<file path="config.mk">
export PLATFORM = asap7
export DESIGN_NAME = serial_subtractor_8bit
export DESIGN_NICKNAME = d
export VERILOG_FILES = /design/src/rtl/serial_subtractor_8bit_pkg.sv /design/src/rtl/serial_subtractor_8bit_subtractor_1bit.sv /design/src/rtl/serial_subtractor_8bit.sv
export SDC_FILE = /design/constraint.sdc
export NUM_CORES = 1
export LEC_CHECK = 0
export BUFFER_PORTS_ARGS = -buffer_cell BUFx4_ASAP7_75t_R
export CAP_MARGIN = 40
export CORE_MARGIN = 1
export CORE_UTILIZATION = 40
export CORNER = BC
export CTS_BUF_LIST = BUFx4_ASAP7_75t_R
export CTS_CLUSTER_DIAMETER = 50
export DETAILED_ROUTE_END_ITERATION = 8
export PLACE_DENSITY_LB_ADDON = 0.25
export SLEW_MARGIN = 20
export SYNTH_ARGS = -nofsm -noshare
export SYNTH_HDL_FRONTEND = slang
export SYNTH_SLANG_ARGS = --single-unit
</file>
<file path="constraint.sdc">
# times in ps, capacitances in fF
create_clock -name clk -period 170 [get_ports clk]
set_input_delay 0 -clock clk [delete_from_list [all_inputs] [get_ports clk]]
set_output_delay 0 -clock clk [all_outputs]
set_load 10 [all_outputs]
</file>
<file path="src/rtl/serial_subtractor_8bit_pkg.sv">
// ---------------------------------------------------------------------------
// serial_subtractor_8bit_pkg
//
// Purpose: shared definitions for the bit-serial subtractor.
//   - DEFAULT_WIDTH : default operand/result width
//   - state_t       : FSM state encoding (IDLE / RUN / DONE)
//   - cntWidth()    : bit counter width for a given operand width
//
// Ports: none (package).
// ---------------------------------------------------------------------------
package serial_subtractor_8bit_pkg;

  localparam int DEFAULT_WIDTH = 8;

  typedef enum logic [1:0] {
    IDLE = 2'd0,
    RUN  = 2'd1,
    DONE = 2'd2
  } state_t;

  // The counter only has to reach WIDTH-1. At least one bit is always kept,
  // so the counter never collapses to zero width.
  function automatic int cntWidth(input int width);
    return (width > 2) ? $clog2(width) : 1;
  endfunction

endpackage

</file>
<file path="src/rtl/serial_subtractor_8bit_subtractor_1bit.sv">
// ---------------------------------------------------------------------------
// subtractor_1bit
//
// Purpose: combinational full subtractor. It computes x - y - bin for one bit.
//
// Ports:
//   x    : minuend bit
//   y    : subtrahend bit
//   bin  : borrow in from the less significant bit
//   d    : difference bit
//   bout : borrow out to the more significant bit
// ---------------------------------------------------------------------------
module subtractor_1bit (
  input  logic x,
  input  logic y,
  input  logic bin,
  output logic d,
  output logic bout
);

  // A borrow is generated when x=0 and y=1. When x equals y, the incoming
  // borrow passes through to bout.
  always_comb begin
    d    = x ^ y ^ bin;
    bout = (~x & y) | (~(x ^ y) & bin);
  end

endmodule

</file>
<file path="src/rtl/serial_subtractor_8bit.sv">
// ---------------------------------------------------------------------------
// serial_subtractor_8bit
//
// Purpose: bit-serial two's-complement subtractor. It computes
// diff = a - b - borrow_in over WIDTH clock cycles, LSB first. A single
// full-subtractor cell is reused on every cycle. Results stay registered
// until the next operation completes.
//
// Optional feature macro: SERIAL_SUB_OVF_EN
//   - When defined, the block computes a signed overflow flag from the
//     captured operand sign bits.
//   - When undefined, overflow is tied to 0.
//
// Parameters:
//   WIDTH      : operand/result width (2..32)
//
// Ports:
//   clk        : system clock, rising edge
//   rst_n      : asynchronous active-low reset
//   start      : operation request
//   a, b       : minuend / subtrahend, captured on accept
//   borrow_in  : initial borrow, captured on accept
//   busy       : high while the operation is running
//   done       : one-cycle pulse when the result is valid
//   diff       : registered result
//   borrow_out : final borrow (1 = unsigned a < b + borrow_in)
//   overflow   : signed overflow flag
// ---------------------------------------------------------------------------
module serial_subtractor_8bit
  import serial_subtractor_8bit_pkg::*;
#(
  parameter int WIDTH = DEFAULT_WIDTH
) (
  input  logic             clk,
  input  logic             rst_n,
  input  logic             start,
  input  logic [WIDTH-1:0] a,
  input  logic [WIDTH-1:0] b,
  input  logic             borrow_in,
  output logic             busy,
  output logic             done,
  output logic [WIDTH-1:0] diff,
  output logic             borrow_out,
  output logic             overflow
);

  localparam int                CNT_W    = cntWidth(WIDTH);
  localparam logic [CNT_W-1:0] LAST_BIT = CNT_W'(WIDTH - 1);

  state_t           r_state;
  state_t           w_nextState;
  logic [WIDTH-1:0] r_aShift;
  logic [WIDTH-1:0] r_bShift;
  logic [WIDTH-2:0] r_dShift;
  logic [WIDTH-1:0] r_diff;
  logic [WIDTH-1:0] w_shiftIn;
  logic [CNT_W-1:0] r_count;
  logic             r_borrow;
  logic             r_borrowOut;
  logic             w_accept;
  logic             w_lastBit;
  logic             w_d;
  logic             w_bout;

  // A start request is accepted in IDLE, and also in DONE so that
  // operations can run back to back.
  assign w_accept  = start && ((r_state == IDLE) || (r_state == DONE));
  assign w_lastBit = (r_state == RUN) && (r_count == LAST_BIT);

  // r_dShift holds the difference bits produced so far, with the newest bit
  // at the top. Adding the current bit gives the full result on the last
  // cycle.
  assign w_shiftIn = {w_d, r_dShift};

  subtractor_1bit u_sub (
    .x   (r_aShift[0]),
    .y   (r_bShift[0]),
    .bin (r_borrow),
    .d   (w_d),
    .bout(w_bout)
  );

  // State register.
  always_ff @(posedge clk or negedge rst_n) begin
    if (!rst_n) begin
      r_state <= IDLE;
    end else begin
      r_state <= w_nextState;
    end
  end

  // Next-state logic. DONE lasts one cycle unless a new start arrives.
  always_comb begin
    w_nextState = r_state;
    case (r_state)
      IDLE:    w_nextState = start ? RUN : IDLE;
      RUN:     w_nextState = (r_count == LAST_BIT) ? DONE : RUN;
      DONE:    w_nextState = start ? RUN : IDLE;
      default: w_nextState = IDLE;
    endcase
  end

  // Handshake outputs are decoded directly from the state.
  always_comb begin
    busy = 1'b0;
    done = 1'b0;
    case (r_state)
      RUN:     busy = 1'b1;
      DONE:    done = 1'b1;
      default: begin
        busy = 1'b0;
        done = 1'b0;
      end
    endcase
  end

  // Serial datapath:
  //   - Operands shift right, so bit 0 is always the bit being processed.
  //   - The output registers update only on the final bit. Partial results
  //     never reach diff.
  always_ff @(posedge clk or negedge rst_n) begin
    if (!rst_n) begin
      r_aShift    <= '0;
      r_bShift    <= '0;
      r_dShift    <= '0;
      r_diff      <= '0;
      r_count     <= '0;
      r_borrow    <= 1'b0;
      r_borrowOut <= 1'b0;
    end else if (w_accept) begin
      r_aShift <= a;
      r_bShift <= b;
      r_borrow <= borrow_in;
      r_count  <= '0;
    end else if (r_state == RUN) begin
      r_aShift <= r_aShift >> 1;
      r_bShift <= r_bShift >> 1;
      r_dShift <= w_shiftIn[WIDTH-1:1];
      r_borrow <= w_bout;
      r_count  <= r_count + CNT_W'(1);
      if (w_lastBit) begin
        r_diff      <= w_shiftIn;
        r_borrowOut <= w_bout;
      end
    end
  end

  assign diff       = r_diff;
  assign borrow_out = r_borrowOut;

`ifdef SERIAL_SUB_OVF_EN
  logic r_aSign;
  logic r_bSign;
  logic r_overflow;

  // Overflow occurs when the operand signs differ and the result sign
  // differs from the minuend sign. The sign bits are captured on accept
  // because the inputs may change during the run. The flag updates together
  // with diff.
  always_ff @(posedge clk or negedge rst_n) begin
    if (!rst_n) begin
      r_aSign    <= 1'b0;
      r_bSign    <= 1'b0;
      r_overflow <= 1'b0;
    end else if (w_accept) begin
      r_aSign <= a[WIDTH-1];
      r_bSign <= b[WIDTH-1];
    end else if (w_lastBit) begin
      r_overflow <= (r_aSign != r_bSign) && (w_d != r_aSign);
    end
  end

  assign overflow = r_overflow;
`else
  assign overflow = 1'b0;
`endif

endmodule

</file>
# Word level (Yosys, flattened, before mapping)
# Index checks and enable logic that the tools add are counted.
[totals] input_bits=20 output_inout_bits=12 ram_bits=0 memories=0 mem_bits_ro=0 latchBits=0 ff_bits=38 elab_cells=41
[classes] eq_ne=3 n_mul=0 reduce_logical=8 div_mod_pow=0 n_shift=0 n_mux=13 add_sub_neg=1 order_cmp=0 bitwise=8
[op_table] cell="8-bit two-way mux" n=4
[op_table] cell="3-bit two-way mux" n=2
[op_table] cell="1-bit two-way mux" n=5
[op_table] cell="2-bit one-hot mux with 2 select lines" n=1
[op_table] cell="3-bit by 1-bit adder with 3-bit output (second input constant)" n=1
[op_table] cell="3-bit equality test (second input constant)" n=1
[op_table] cell="1-bit NOT" n=3
[op_table] cell="3-bit AND reduction" n=1
[op_table] cell="1-bit bitwise AND" n=2
[op_table] cell="2-bit by 1-bit equality test with 1-bit output (second input constant)" n=1
[op_table] cell="2-bit equality test (second input constant)" n=1
[op_table] cell="1-bit logical AND" n=2
[op_table] cell="2-bit zero test" n=1
[op_table] cell="2-bit two-way mux" n=1
[op_table] cell="2-bit AND reduction" n=1
[op_table] cell="2-bit nonzero test" n=1
[op_table] cell="2-bit OR reduction" n=1
[op_table] cell="1-bit bitwise XOR" n=2
[op_table] cell="1-bit logical OR" n=1
[op_table] cell="1-bit bitwise OR" n=1

# Logic depth before layout (Yosys ltp)
# Gate-level depths: netlist of the first run.
[logic_depth] ltp_word=6 ltp_mapped=4 mapped_depth_nobuf=4

# Hierarchy
# A second synthesis of the first run with hierarchy kept.
[hier_totals] hier_cells=195 hier_area_um2=29.860
[modules_own_cells] mod="serial_subtractor_8bit" cells_per_inst=192 area_each_um2=29.510 seq_area_each_um2=14.405 instances=1
[modules_own_cells] mod="subtractor_1bit" cells_per_inst=3 area_each_um2=0.350 seq_area_each_um2=0.000 instances=1

# Least setup slack after synthesis of the first run
# Ideal clock, no wire load.
[synth_timing] path_type="flip-flop to flip-flop" from="register r_state[0]" to="register r_aShift[0]" setup_slack_ps=9.6 path_stages_with_launch=5 setup_ps=14.9 path_buffers=0 synth_period_minus_slack_ps=160.4 t_required_ps=155.1 arrival_time_ps=145.4 path_cell_list="DFFASRHQNx1 INVx2 NAND2x2 INVx2 AO221x1"
[synth_between] elab_chain_len=4 word_cells_on_any_way=7 classes_between="eq/ne: 2; mux: 1; reduce/logical: 4"
[synth_rtl] element="start: declaration" line_no="serial_subtractor_8bit.sv:50" text="state_t r_state;"
[synth_rtl] element="start signal: assignment" line_no="serial_subtractor_8bit.sv:88" text="r_state <= w_nextState;"
[synth_rtl] element="2-bit equality test or 2-bit zero test (tied branches)" line_no="serial_subtractor_8bit.sv:67" text="assign w_accept = start && ((r_state == IDLE) || (r_state == DONE));"
[synth_rtl] element="1-bit logical OR" line_no="serial_subtractor_8bit.sv:67"
[synth_rtl] element="1-bit logical AND" line_no="serial_subtractor_8bit.sv:67"
[synth_rtl] element="8-bit two-way mux or 2-bit nonzero test (tied branches)"
[synth_rtl] element="end signal: assignment" line_no="serial_subtractor_8bit.sv:136" text="r_aShift <= r_aShift >> 1;"
[synth_rtl] element="end: declaration" line_no="serial_subtractor_8bit.sv:52" text="logic [WIDTH-1:0] r_aShift;"
# Parallel ways exist; a longest one is shown, timed or not.
# A chain may end at the register's enable or synchronous reset.

# Worst setup path in the final report of the first run
[layout_timing] from="register r_state[0]" to="register r_bShift[6]"
[layout_between] elab_chain_len=4 word_cells_on_any_way=7 classes_between="eq/ne: 2; mux: 1; reduce/logical: 4"
[layout_rtl] element="2-bit equality test or 2-bit zero test (tied branches)" line_no="serial_subtractor_8bit.sv:67"
[layout_rtl] element="1-bit logical OR" line_no="serial_subtractor_8bit.sv:67"
[layout_rtl] element="1-bit logical AND" line_no="serial_subtractor_8bit.sv:67"
[layout_rtl] element="8-bit two-way mux or 2-bit nonzero test (tied branches)"
[layout_rtl] element="end signal: assignment" line_no="serial_subtractor_8bit.sv:137" text="r_bShift <= r_bShift >> 1;"
[layout_rtl] element="end: declaration" line_no="serial_subtractor_8bit.sv:53" text="logic [WIDTH-1:0] r_bShift;"
# Parallel ways exist; a longest one is shown, timed or not.

==> flow_metrics.tcl, run 1 <==
set metrics [dict create \
    status "complete, no violations" \
    cts.clk_slew.worst_paths_ps 18 \
    post-synth-top-count-cell "DFFASRHQNx1" \
    cts_tree "done" \
    synthArstFlopShare_pct 100 \
    cts_buffer_depth 2 \
    rsz0062_at_grt "no" \
    report.final.slew_viol_count 0 \
    nets 334 \
    grt_pass1_vias 2155 \
    fillers 372 \
    ys_warn_count 1 \
    power_frac_comb_pct 56.2 \
    placed_area_sq_um 35.0 \
    cap_violations 0 \
    power.clock.fraction_pct 9.6 \
    final_area_sq_um 40.3 \
    rows 31 \
    diodes 0 \
    yosys_register_bits 38 \
    worstSetupPathType "reg -> reg" \
    numPortBuffers 30 \
    finalClockSkew_ps 2.68 \
    layout_min_cycle_time_ps 163 \
    area_growth_pct 39.8 \
    min_to "r_bShift[1]" \
    fin_util_pct 57.2 \
    root_buffer "BUFx4" \
    ir_drop_mv 9.97 \
    yosys_most_used_dff "DFFASRHQNx1" \
    routed_wirelength_microns 542 \
    gp_congestion 0.509 \
    drc 0 \
    p_per_area_nw_per_um2 50800 \
    r2r_slack_ps 7 \
    start_util_pct 40.9 \
    ys_types 28 \
    rr_worst_depth 6 \
    synth_top_area_share_pct 49.9 \
    hold_viol 0 \
    drtAntennaViolNets 0 \
    ys_seq_area_share_pct 49.9 \
    cellLeakagePower_nw 19.9 \
    track_usage_pct 6.44 \
    hold_path_depth 5 \
    timing.rr.start "r_state[0]" \
    yosysTopAreaCell "DFFASRHQNx1" \
    grt_pass1_wl_microns 927 \
    crit_fanout 6 \
    clk_latency_ps 42 \
    core-area_sq_um 70.5 \
    grt_max_degree 39 \
    viasPerCell 5.89 \
    grt_overflow_total 0 \
    cts_buffers 5 \
    wire_per_inst_microns 1.44 \
    tightest_slew_ps 130 \
    ys_top_cells_by_count "DFFASRHQNx1 (38), INVx1 (32), AND3x1 (23), AOI21x1 (14)" \
    post-place-ws_ps 19.3 \
    reg2reg_to "r_bShift[6]" \
    power.switching_uw 849 \
    die_area_sq_um 110 \
    p_int_mw 1.20 \
    clock-sinks 38 \
    arrival_ps 192 \
    relSlewSlack_pct 59.3 \
    first_pass_iters 3 \
    synth_area_leaders "DFFASRHQNx1 (50%), AO31x2 (8.9%), AND3x1 (7.0%)" \
    period_share_pct 96.1 \
    p_sw_share_pct 41.4 \
    drive_gt1_share_pct 39.5 \
    ios 32 \
    synth_area_sq_um 28.9 \
    critPathRequiredTime_ps 199 \
    htree_levels 2 \
    final.setup.tns_ps 0 \
    start_kind "register" \
    setup_viol 0 \
    netlist_instances 186 \
    avgSynthCellArea_sq_um 0.155 \
    vias 2216 \
    worst_setup_path_end_kind "register" \
    hold_start "b[1]" \
    fin_ws_ps 6.67 \
    drtIter0Drc 54 \
    fmax_ghz 6.12 \
    hp-class "in -> reg" \
    dp_hpwl_microns 356 \
    die_w_microns 10.5 \
    hold_slack_ps 1.05 \
    fp.dieH_microns 10.5 \
    sequentialPowerShare_pct 34.2 \
]
worst max path at each step:
| stage | cells after the start | end | startpoint | slack [ps] |
|---|---|---|---|---|
| 6_report | 6 | r_bShift[6] | r_state[0] | 7 |
| 5_1_grt | 4 | busy | r_state[1] | 0.9 |
| 4_1_cts | 4 | done | r_state[1] | 0.8 |
| 3_5_place_dp | 4 | r_aShift[5] | r_state[0] | 19 |
| 3_3_place_gp | 4 | r_aShift[3] | r_state[0] | 21 |
| 2_1_floorplan | 4 | r_aShift[0] | r_state[0] | 10 |
state kept, by name, summed over array words and instances (netlist names):
name	cells
borrow_out	1
diff	8
r_aShift	8
r_bShift	8
r_borrow	1
r_count	3
r_dShift	7
r_state	2
layer usage:
metal  GRT usage, %  share of wire, %  wire length, microns
M2             14.2                39                   209
M3             13.2                50                   269
M4             1.80               7.7                    42
M5             2.18               3.7                    20
M6                0                 0                     0
M7                0                 0                     0
timing repair:
action | 4_1_cts | 5_1_grt
cloned | 0 | 1
hold endpoints to repair | 55 | 0
setup buffers | 3 | 4
hold buffers | 51 | 0
setup endpoints to repair | 2 | 3
gates resized for setup | 2 | 5
power by group through the flow:
| stage | clock (mW) | combinational, mW | sequential [mW] |
|---|---|---|---|
| after global placement | 0 | 1.04 | 0.710 |
| after detailed placement | 0 | 1.06 | 0.712 |
| after CTS | 0.198 | 1.12 | 0.699 |
| after global routing | 0.209 | 1.20 | 0.711 |
| after floorplan | 0 | 0.897 | 0.696 |
| final | 0.196 | 1.15 | 0.700 |
kinds of logic (layout without fill, tap and decap cells):
kind of cell    after synthesis  count (layout)  share of synthesized area, %
simple gates                 49              49                          15.9
compound gates               48              48                          23.9
buf+inv                      48             139                          9.35
flops                        38              38                          49.9
other cells                   2              39                         0.303
fa+ha+maj                     1               1                         0.707
layout by cell type (no fill, tap or decap):
cell         count
AND2x2           1
AND3x1          23
AND4x1           9
AO21x1          11
AO221x1          5
AO31x2          11
AO32x1           1
AOI21x1         14
AOI221x1         1
BUFx10           1
BUFx2           51
BUFx3           12
BUFx4           34
BUFx4f           1
BUFx6f           3
DFFASRHQNx1     38
FAx1             1
INVx1           31
INVx2            3
INVx3            3
NAND2x1          2
NAND2x2          1
NOR2x1           2
NOR3x1           1
OA211x2          1
OA21x2           1
OA31x2           1
OAI21x1          2
OR3x1            9
OR5x1            1
TIEHIx1         38
TIELOx1          1
worst max-delay path, cell delays in order, from the launching register on:
cell and delay (ps):
DFFASRHQNx1 47, BUFx3 19, BUFx3 14, NAND2x1 10, OA21x2 23, BUFx3 17
AO221x1 19
metrics by stage:
stage	power [mW]	cells
after floorplan	1.59	223
after global placement	1.75	309
after detailed placement	1.77	309
after CTS	2.02	371
after global routing	2.12	376
final	2.05	376
area by class of cell:
| cell class | instances | area, sq um | share of cell area, % |
|---|---|---|---|
| sequential | 38 | 14.4 | 35.7 |
| multi-input combinational | 98 | 11.7 | 28.9 |
| timing repair buffer | 97 | 8.49 | 21.0 |
| tap | 62 | 1.81 | 4.48 |
| tie | 39 | 1.71 | 4.23 |
| inverter | 34 | 1.55 | 3.83 |
| clock buffer | 5 | 0.510 | 1.27 |
| clock inverter | 3 | 0.204 | 0.506 |
(Power assumes the default switching activity.)
==> run 2, diff against run 1 <==
--- a/config.mk
+++ b/config.mk
@@ -14,6 +14,7 @@
 export CTS_CLUSTER_DIAMETER = 50
 export DETAILED_ROUTE_END_ITERATION = 8
 export PLACE_DENSITY_LB_ADDON = 0.25
+export RECOVER_POWER = 100
 export SLEW_MARGIN = 20
 export SYNTH_ARGS = -nofsm -noshare
 export SYNTH_HDL_FRONTEND = slang
==> constraint.sdc (replaced) <==
# times in ps, capacitances in fF
create_clock -name clk -period 180 [get_ports clk]
set_input_delay 18 -clock clk [delete_from_list [all_inputs] [get_ports clk]]
set_output_delay 18 -clock clk [all_outputs]
set_load 10 [all_outputs]
==> flow_metrics.tcl, run 2 (synthesis results as in run 1) <==
set metrics [dict create \
    hold_start "a[1]" \
    p_per_area_nw_per_um2 50300 \
    htree_levels 2 \
    vias 2044 \
    dp_hpwl_microns 340 \
    clock-sinks 38 \
    arrival_ps 156 \
    rsz0062_at_grt "no" \
    grt_overflow_total 0 \
    power_frac_comb_pct 55.4 \
    relSlewSlack_pct 62.5 \
    cts_buffers 5 \
    placed_area_sq_um 35.0 \
    cts_buffer_depth 2 \
    critPathRequiredTime_ps 162 \
    gp_congestion 0.511 \
    worstSetupPathType "reg -> out" \
    layout_min_cycle_time_ps 174 \
    fillers 391 \
    sequentialPowerShare_pct 34.9 \
    finalClockSkew_ps 2.16 \
    numPortBuffers 30 \
    area_growth_pct 29.9 \
    final_cell_mix "DFFASRHQNx1 (38), TIEHIx1 (38), BUFx2 (34)" \
    max_stage_delay_ps 50 \
    core-area_sq_um 70.5 \
    first_pass_iters 3 \
    diodes 0 \
    root_buffer "BUFx4" \
    tightest_slew_ps 120 \
    cap_violations 0 \
    hold_path_depth 3 \
    grt_pass1_wl_microns 862 \
    hold_viol 0 \
    cpMostUsedCell "BUFx6f" \
    fp.dieH_microns 10.5 \
    stdcell_count 343 \
    period_share_pct 96.9 \
    drtIter0Drc 43 \
    r2r_slack_ps 9 \
    fmax_ghz 5.73 \
    cts.clk_slew.worst_paths_ps 17 \
    hp-class "in -> reg" \
    hold_slack_ps 4.44 \
    fin_ws_ps 5.62 \
    crit_fanout 14 \
    path_cells "BUFx6f -> NAND2x2 -> INVx3 -> BUFx6f" \
    rr_worst_depth 5 \
    nets 301 \
    routed_wirelength_microns 526 \
    drtAntennaViolNets 0 \
    dp.cells 309 \
    ios 32 \
    setup_viol 0 \
    report.final.slew_viol_count 0 \
    grt_max_degree 39 \
    final_area_sq_um 37.5 \
    wire_per_inst_microns 1.53 \
    reg2reg_to "r_aShift[7]" \
    p_sw_share_pct 42.1 \
    start_util_pct 40.9 \
    cellLeakagePower_nw 17.2 \
    rows 31 \
    p_int_mw 1.09 \
    cts_tree "done" \
    track_usage_pct 6.04 \
    cpMaxStageDelayCell "DFFASRHQNx1" \
    min_to "r_aShift[1]" \
    drc 0 \
    power.switching_uw 794 \
    grt_pass1_vias 1981 \
    worst_setup_path_end_kind "output port" \
    post-place-ws_ps 27.1 \
    ir_drop_mv 9.08 \
    power.clock.fraction_pct 9.7 \
    die_area_sq_um 110 \
    clk_latency_ps 42 \
    start_kind "register" \
    timing.rr.start "r_state[0]" \
    final.setup.tns_ps 0 \
    drive_gt1_share_pct 32.0 \
    viasPerCell 5.96 \
    die_w_microns 10.5 \
    status "complete, no violations" \
]
-- run 2: changes by cell type in the layout (fill, tap and decap cells not counted), sizes merged --
cell  before  now
BUF      102   69
-- run 2: worst max path at each step --
stage / from / end / slack [ps] / cells past startpoint
CTS: r_state[0] / done / 0.7 / 3
global route: r_state[1] / busy / 1 / 4
global placement: r_state[0] / r_aShift[7] / 29 / 4
finish: r_state[1] / busy / 6 / 4
floorplan: r_state[0] / r_aShift[0] / 20 / 4
detailed placement: r_state[0] / r_aShift[7] / 27 / 4
-- run 2: final cells by class --
| type | count | area (sq um) | area share [%] |
|---|---|---|---|
| Tap cell | 62 | 1.81 | 4.82 |
| Tie cell | 39 | 1.71 | 4.55 |
| Multi-Input combinational cell | 98 | 11.7 | 31.1 |
| Clock inverter | 3 | 0.204 | 0.545 |
| Sequential cell | 38 | 14.4 | 38.4 |
| Timing Repair Buffer | 64 | 5.63 | 15.0 |
| Clock buffer | 5 | 0.510 | 1.36 |
| Inverter | 34 | 1.55 | 4.12 |
-- run 2: critical path: cells and delay by family, from the launching register on --
family	cells	cell delay, ps
simple gates	1	13
flops	1	50
buf+inv	3	48
-- run 2: repair_timing --
item,CTS,global route
hold endpoints to repair,50,0
cloned,1,1
endpoints found under the setup margin,2,2
hold buffers,15,0
setup buffers,4,5
gates resized for setup,4,3
-- run 2: metal layers --
layer | up-vias | global-route usage, % | wire length (microns)
M5 | 0 | 2.64 | 26
M1 | 783 | - | -
M2 | 1123 | 13.6 | 206
M3 | 115 | 11.8 | 253
M7 | - | 0 | 0
M6 | 0 | 0 | 0
M4 | 23 | 1.62 | 39
-- run 2: power by group through the flow --
stage	combinational [mW]	clock, mW	sequential, mW
floorplan	0.847	0	0.657
global route	1.09	0.195	0.667
finish	1.04	0.183	0.658
detailed placement	0.994	0	0.672
global placement	0.986	0	0.671
CTS	1.03	0.186	0.660
-- run 2: per-stage QoR --
step / util (%) / total power, mW
global placement: 49.6 / 1.66
finish: 53.1 / 1.88
floorplan: - / 1.50
CTS: 52.9 / 1.88
global route: 53.1 / 1.95
detailed placement: 49.6 / 1.67
==> run 3, diff against run 2 <==
--- a/config.mk
+++ b/config.mk
@@ -8,10 +8,10 @@
 export BUFFER_PORTS_ARGS = -buffer_cell BUFx4_ASAP7_75t_R
 export CAP_MARGIN = 40
 export CORE_MARGIN = 1
-export CORE_UTILIZATION = 40
+export CORE_UTILIZATION = 26
 export CORNER = BC
 export CTS_BUF_LIST = BUFx4_ASAP7_75t_R
-export CTS_CLUSTER_DIAMETER = 50
+export CTS_CLUSTER_DIAMETER = 30
 export DETAILED_ROUTE_END_ITERATION = 8
 export PLACE_DENSITY_LB_ADDON = 0.25
 export RECOVER_POWER = 100
==> constraint.sdc (replaced) <==
# times in ps, capacitances in fF
create_clock -name clk -period 190 [get_ports clk]
set_input_delay 19 -clock clk [delete_from_list [all_inputs] [get_ports clk]]
set_output_delay 19 -clock clk [all_outputs]
set_load 10 [all_outputs]
==> flow_metrics.tcl, run 3 (synthesis results as in run 1) <==
set metrics [dict create \
    first_pass_iters 4 \
    cts_tree "done" \
    timing.rr.start "r_state[0]" \
    hp-class "in -> reg" \
    finalClockSkew_ps 2.97 \
    crit_fanout 7 \
    final_cell_mix "DFFASRHQNx1 (38), TIEHIx1 (38), INVx1 (32), BUFx2 (32), BUFx4 (25)" \
    wl_m3_microns 265 \
    clock-sinks 38 \
    path_cells "BUFx2 -> INVx3 -> NAND2x2 -> INVx2 -> BUFx4f" \
    arrival_ps 163 \
    ios 32 \
    root_buffer "BUFx4" \
    area_growth_pct 29.2 \
    min_to "r_borrow" \
    dr_wl_m4_microns 40 \
    relSlewSlack_pct 62.3 \
    hold_viol 0 \
    cpMaxStageDelayCell "DFFASRHQNx1" \
    cts_buffers 5 \
    wire_per_inst_microns 1.60 \
    report.final.slew_viol_count 0 \
    critPathLaunch "r_state[0]" \
    ir_drop_mv 14.0 \
    clk_latency_ps 42 \
    core-area_sq_um 107 \
    power.clock.fraction_pct 10.3 \
    track_usage_pct 4.60 \
    hold_path_depth 3 \
    cts_buffer_depth 2 \
    start_kind "register" \
    drive_gt1_share_pct 30.3 \
    fp.dieH_microns 12.5 \
    fmax_ghz 5.51 \
    viasPerCell 5.54 \
    rr_worst_depth 6 \
    worst_setup_path_end_kind "output port" \
    hold_start "borrow_in" \
    r2r_slack_ps 13 \
    numPortBuffers 30 \
    drc 0 \
    rows 38 \
    cap_violations 0 \
    cp_num_buf_inv 4 \
    p_per_area_nw_per_um2 46900 \
    wl_m2_microns 237 \
    diodes 0 \
    cts.clk_slew.worst_paths_ps 18 \
    dp_hpwl_microns 390 \
    p_sw_share_pct 42.2 \
    max_stage_delay_ps 49 \
    setup_viol 0 \
    gp_congestion 0.495 \
    cellLeakagePower_nw 16.9 \
    power_frac_comb_pct 54.1 \
    power.switching_uw 739 \
    status "complete, no violations" \
    reg2reg_to "r_dShift[6]" \
    tightest_slew_ps 121 \
    drtIter0Drc 73 \
    grt_overflow_total 0 \
    rsz0062_at_grt "no" \
    critPathRequiredTime_ps 171 \
    final.setup.tns_ps 0 \
    die_area_sq_um 157 \
    period_share_pct 95.6 \
    p_int_mw 1.01 \
    htree_levels 2 \
    routed_wirelength_microns 561 \
    crit_family "buffers and inverters" \
    sequentialPowerShare_pct 35.6 \
    grt_pass1_vias 1828 \
    start_util_pct 26.8 \
    nets 294 \
    drtAntennaViolNets 0 \
    grt_max_degree 38 \
    vias 1940 \
    layout_min_cycle_time_ps 182 \
    grt_pass1_wl_microns 900 \
    fin_util_pct 34.7 \
    worstSetupPathType "reg -> out" \
    die_w_microns 12.5 \
]
-- run 3: power groups by stage --
stage                     clock network, mW  registers [mW]  logic [mW]
final                                 0.180           0.623       0.946
after global routing                  0.192           0.632       0.993
after CTS                             0.184           0.627       0.967
after detailed placement                  0           0.638       0.939
after global placement                    0           0.637       0.935
after floorplan                           0           0.623       0.802
-- run 3: worst reg2reg max path, stage delays in order, from the launching register on --
cell and delay (ps):
DFFASRHQNx1 49, BUFx2 22, INVx3 7, BUFx2 22
BUFx2 30, AND3x1 22, AO21x1 12
-- run 3: metrics by stage --
| stage | cells | setup WS [ps] | instance area, sq um | hold WS [ps] | total power, mW |
|---|---|---|---|---|---|
| final | 350 | 8.37 | 37.3 | 6.47 | 1.75 |
| after global placement | 323 | 26.3 | 35.3 | 33.8 | 1.57 |
| after detailed placement | 323 | 24.3 | 35.3 | 33.1 | 1.58 |
| after global routing | 350 | 3.03 | 37.3 | 5.14 | 1.82 |
| after floorplan | 223 | 29.6 | 30.5 | 2.10 | 1.43 |
| after CTS | 342 | 0.775 | 37.0 | 0.00738 | 1.78 |
-- run 3: routing by layer --
layer,vias up,track usage (%),share of wire (%)
M6,0,0,0
M5,0,1.64,3.2
M4,22,1.56,7.1
M3,69,8.76,47
M2,1080,10.7,42
M1,769,-,-
M7,-,0,0
-- run 3: final cells by class --
type                       count  area [sq um]
timing repair buffer          57          5.03
clock buffer                   6         0.612
sequential                    38          14.4
fill                         561          70.2
tap                           76          2.22
clock inverter                 2         0.117
tie                           39          1.71
inverter                      34          1.53
multi-input combinational     98          11.7
-- run 3: how the worst max path moves through the flow --
stage | endpoint | slack (ps) | cells past startpoint
after global placement | r_count[1] | 26 | 3
after detailed placement | r_count[1] | 24 | 3
after global routing | busy | 3 | 4
final | busy | 8 | 5
after CTS | busy | 0.8 | 4
after floorplan | r_aShift[0] | 30 | 4
-- run 3: repair_timing --
item | 4_1_cts | 5_1_grt
setup endpoints to repair | 2 | 2
endpoints found under the hold margin | 45 | 7
setup buffers | 2 | 1
pin swaps | 0 | 0
cloned | 0 | 1
resized for setup | 8 | 2
hold buffers | 9 | 6
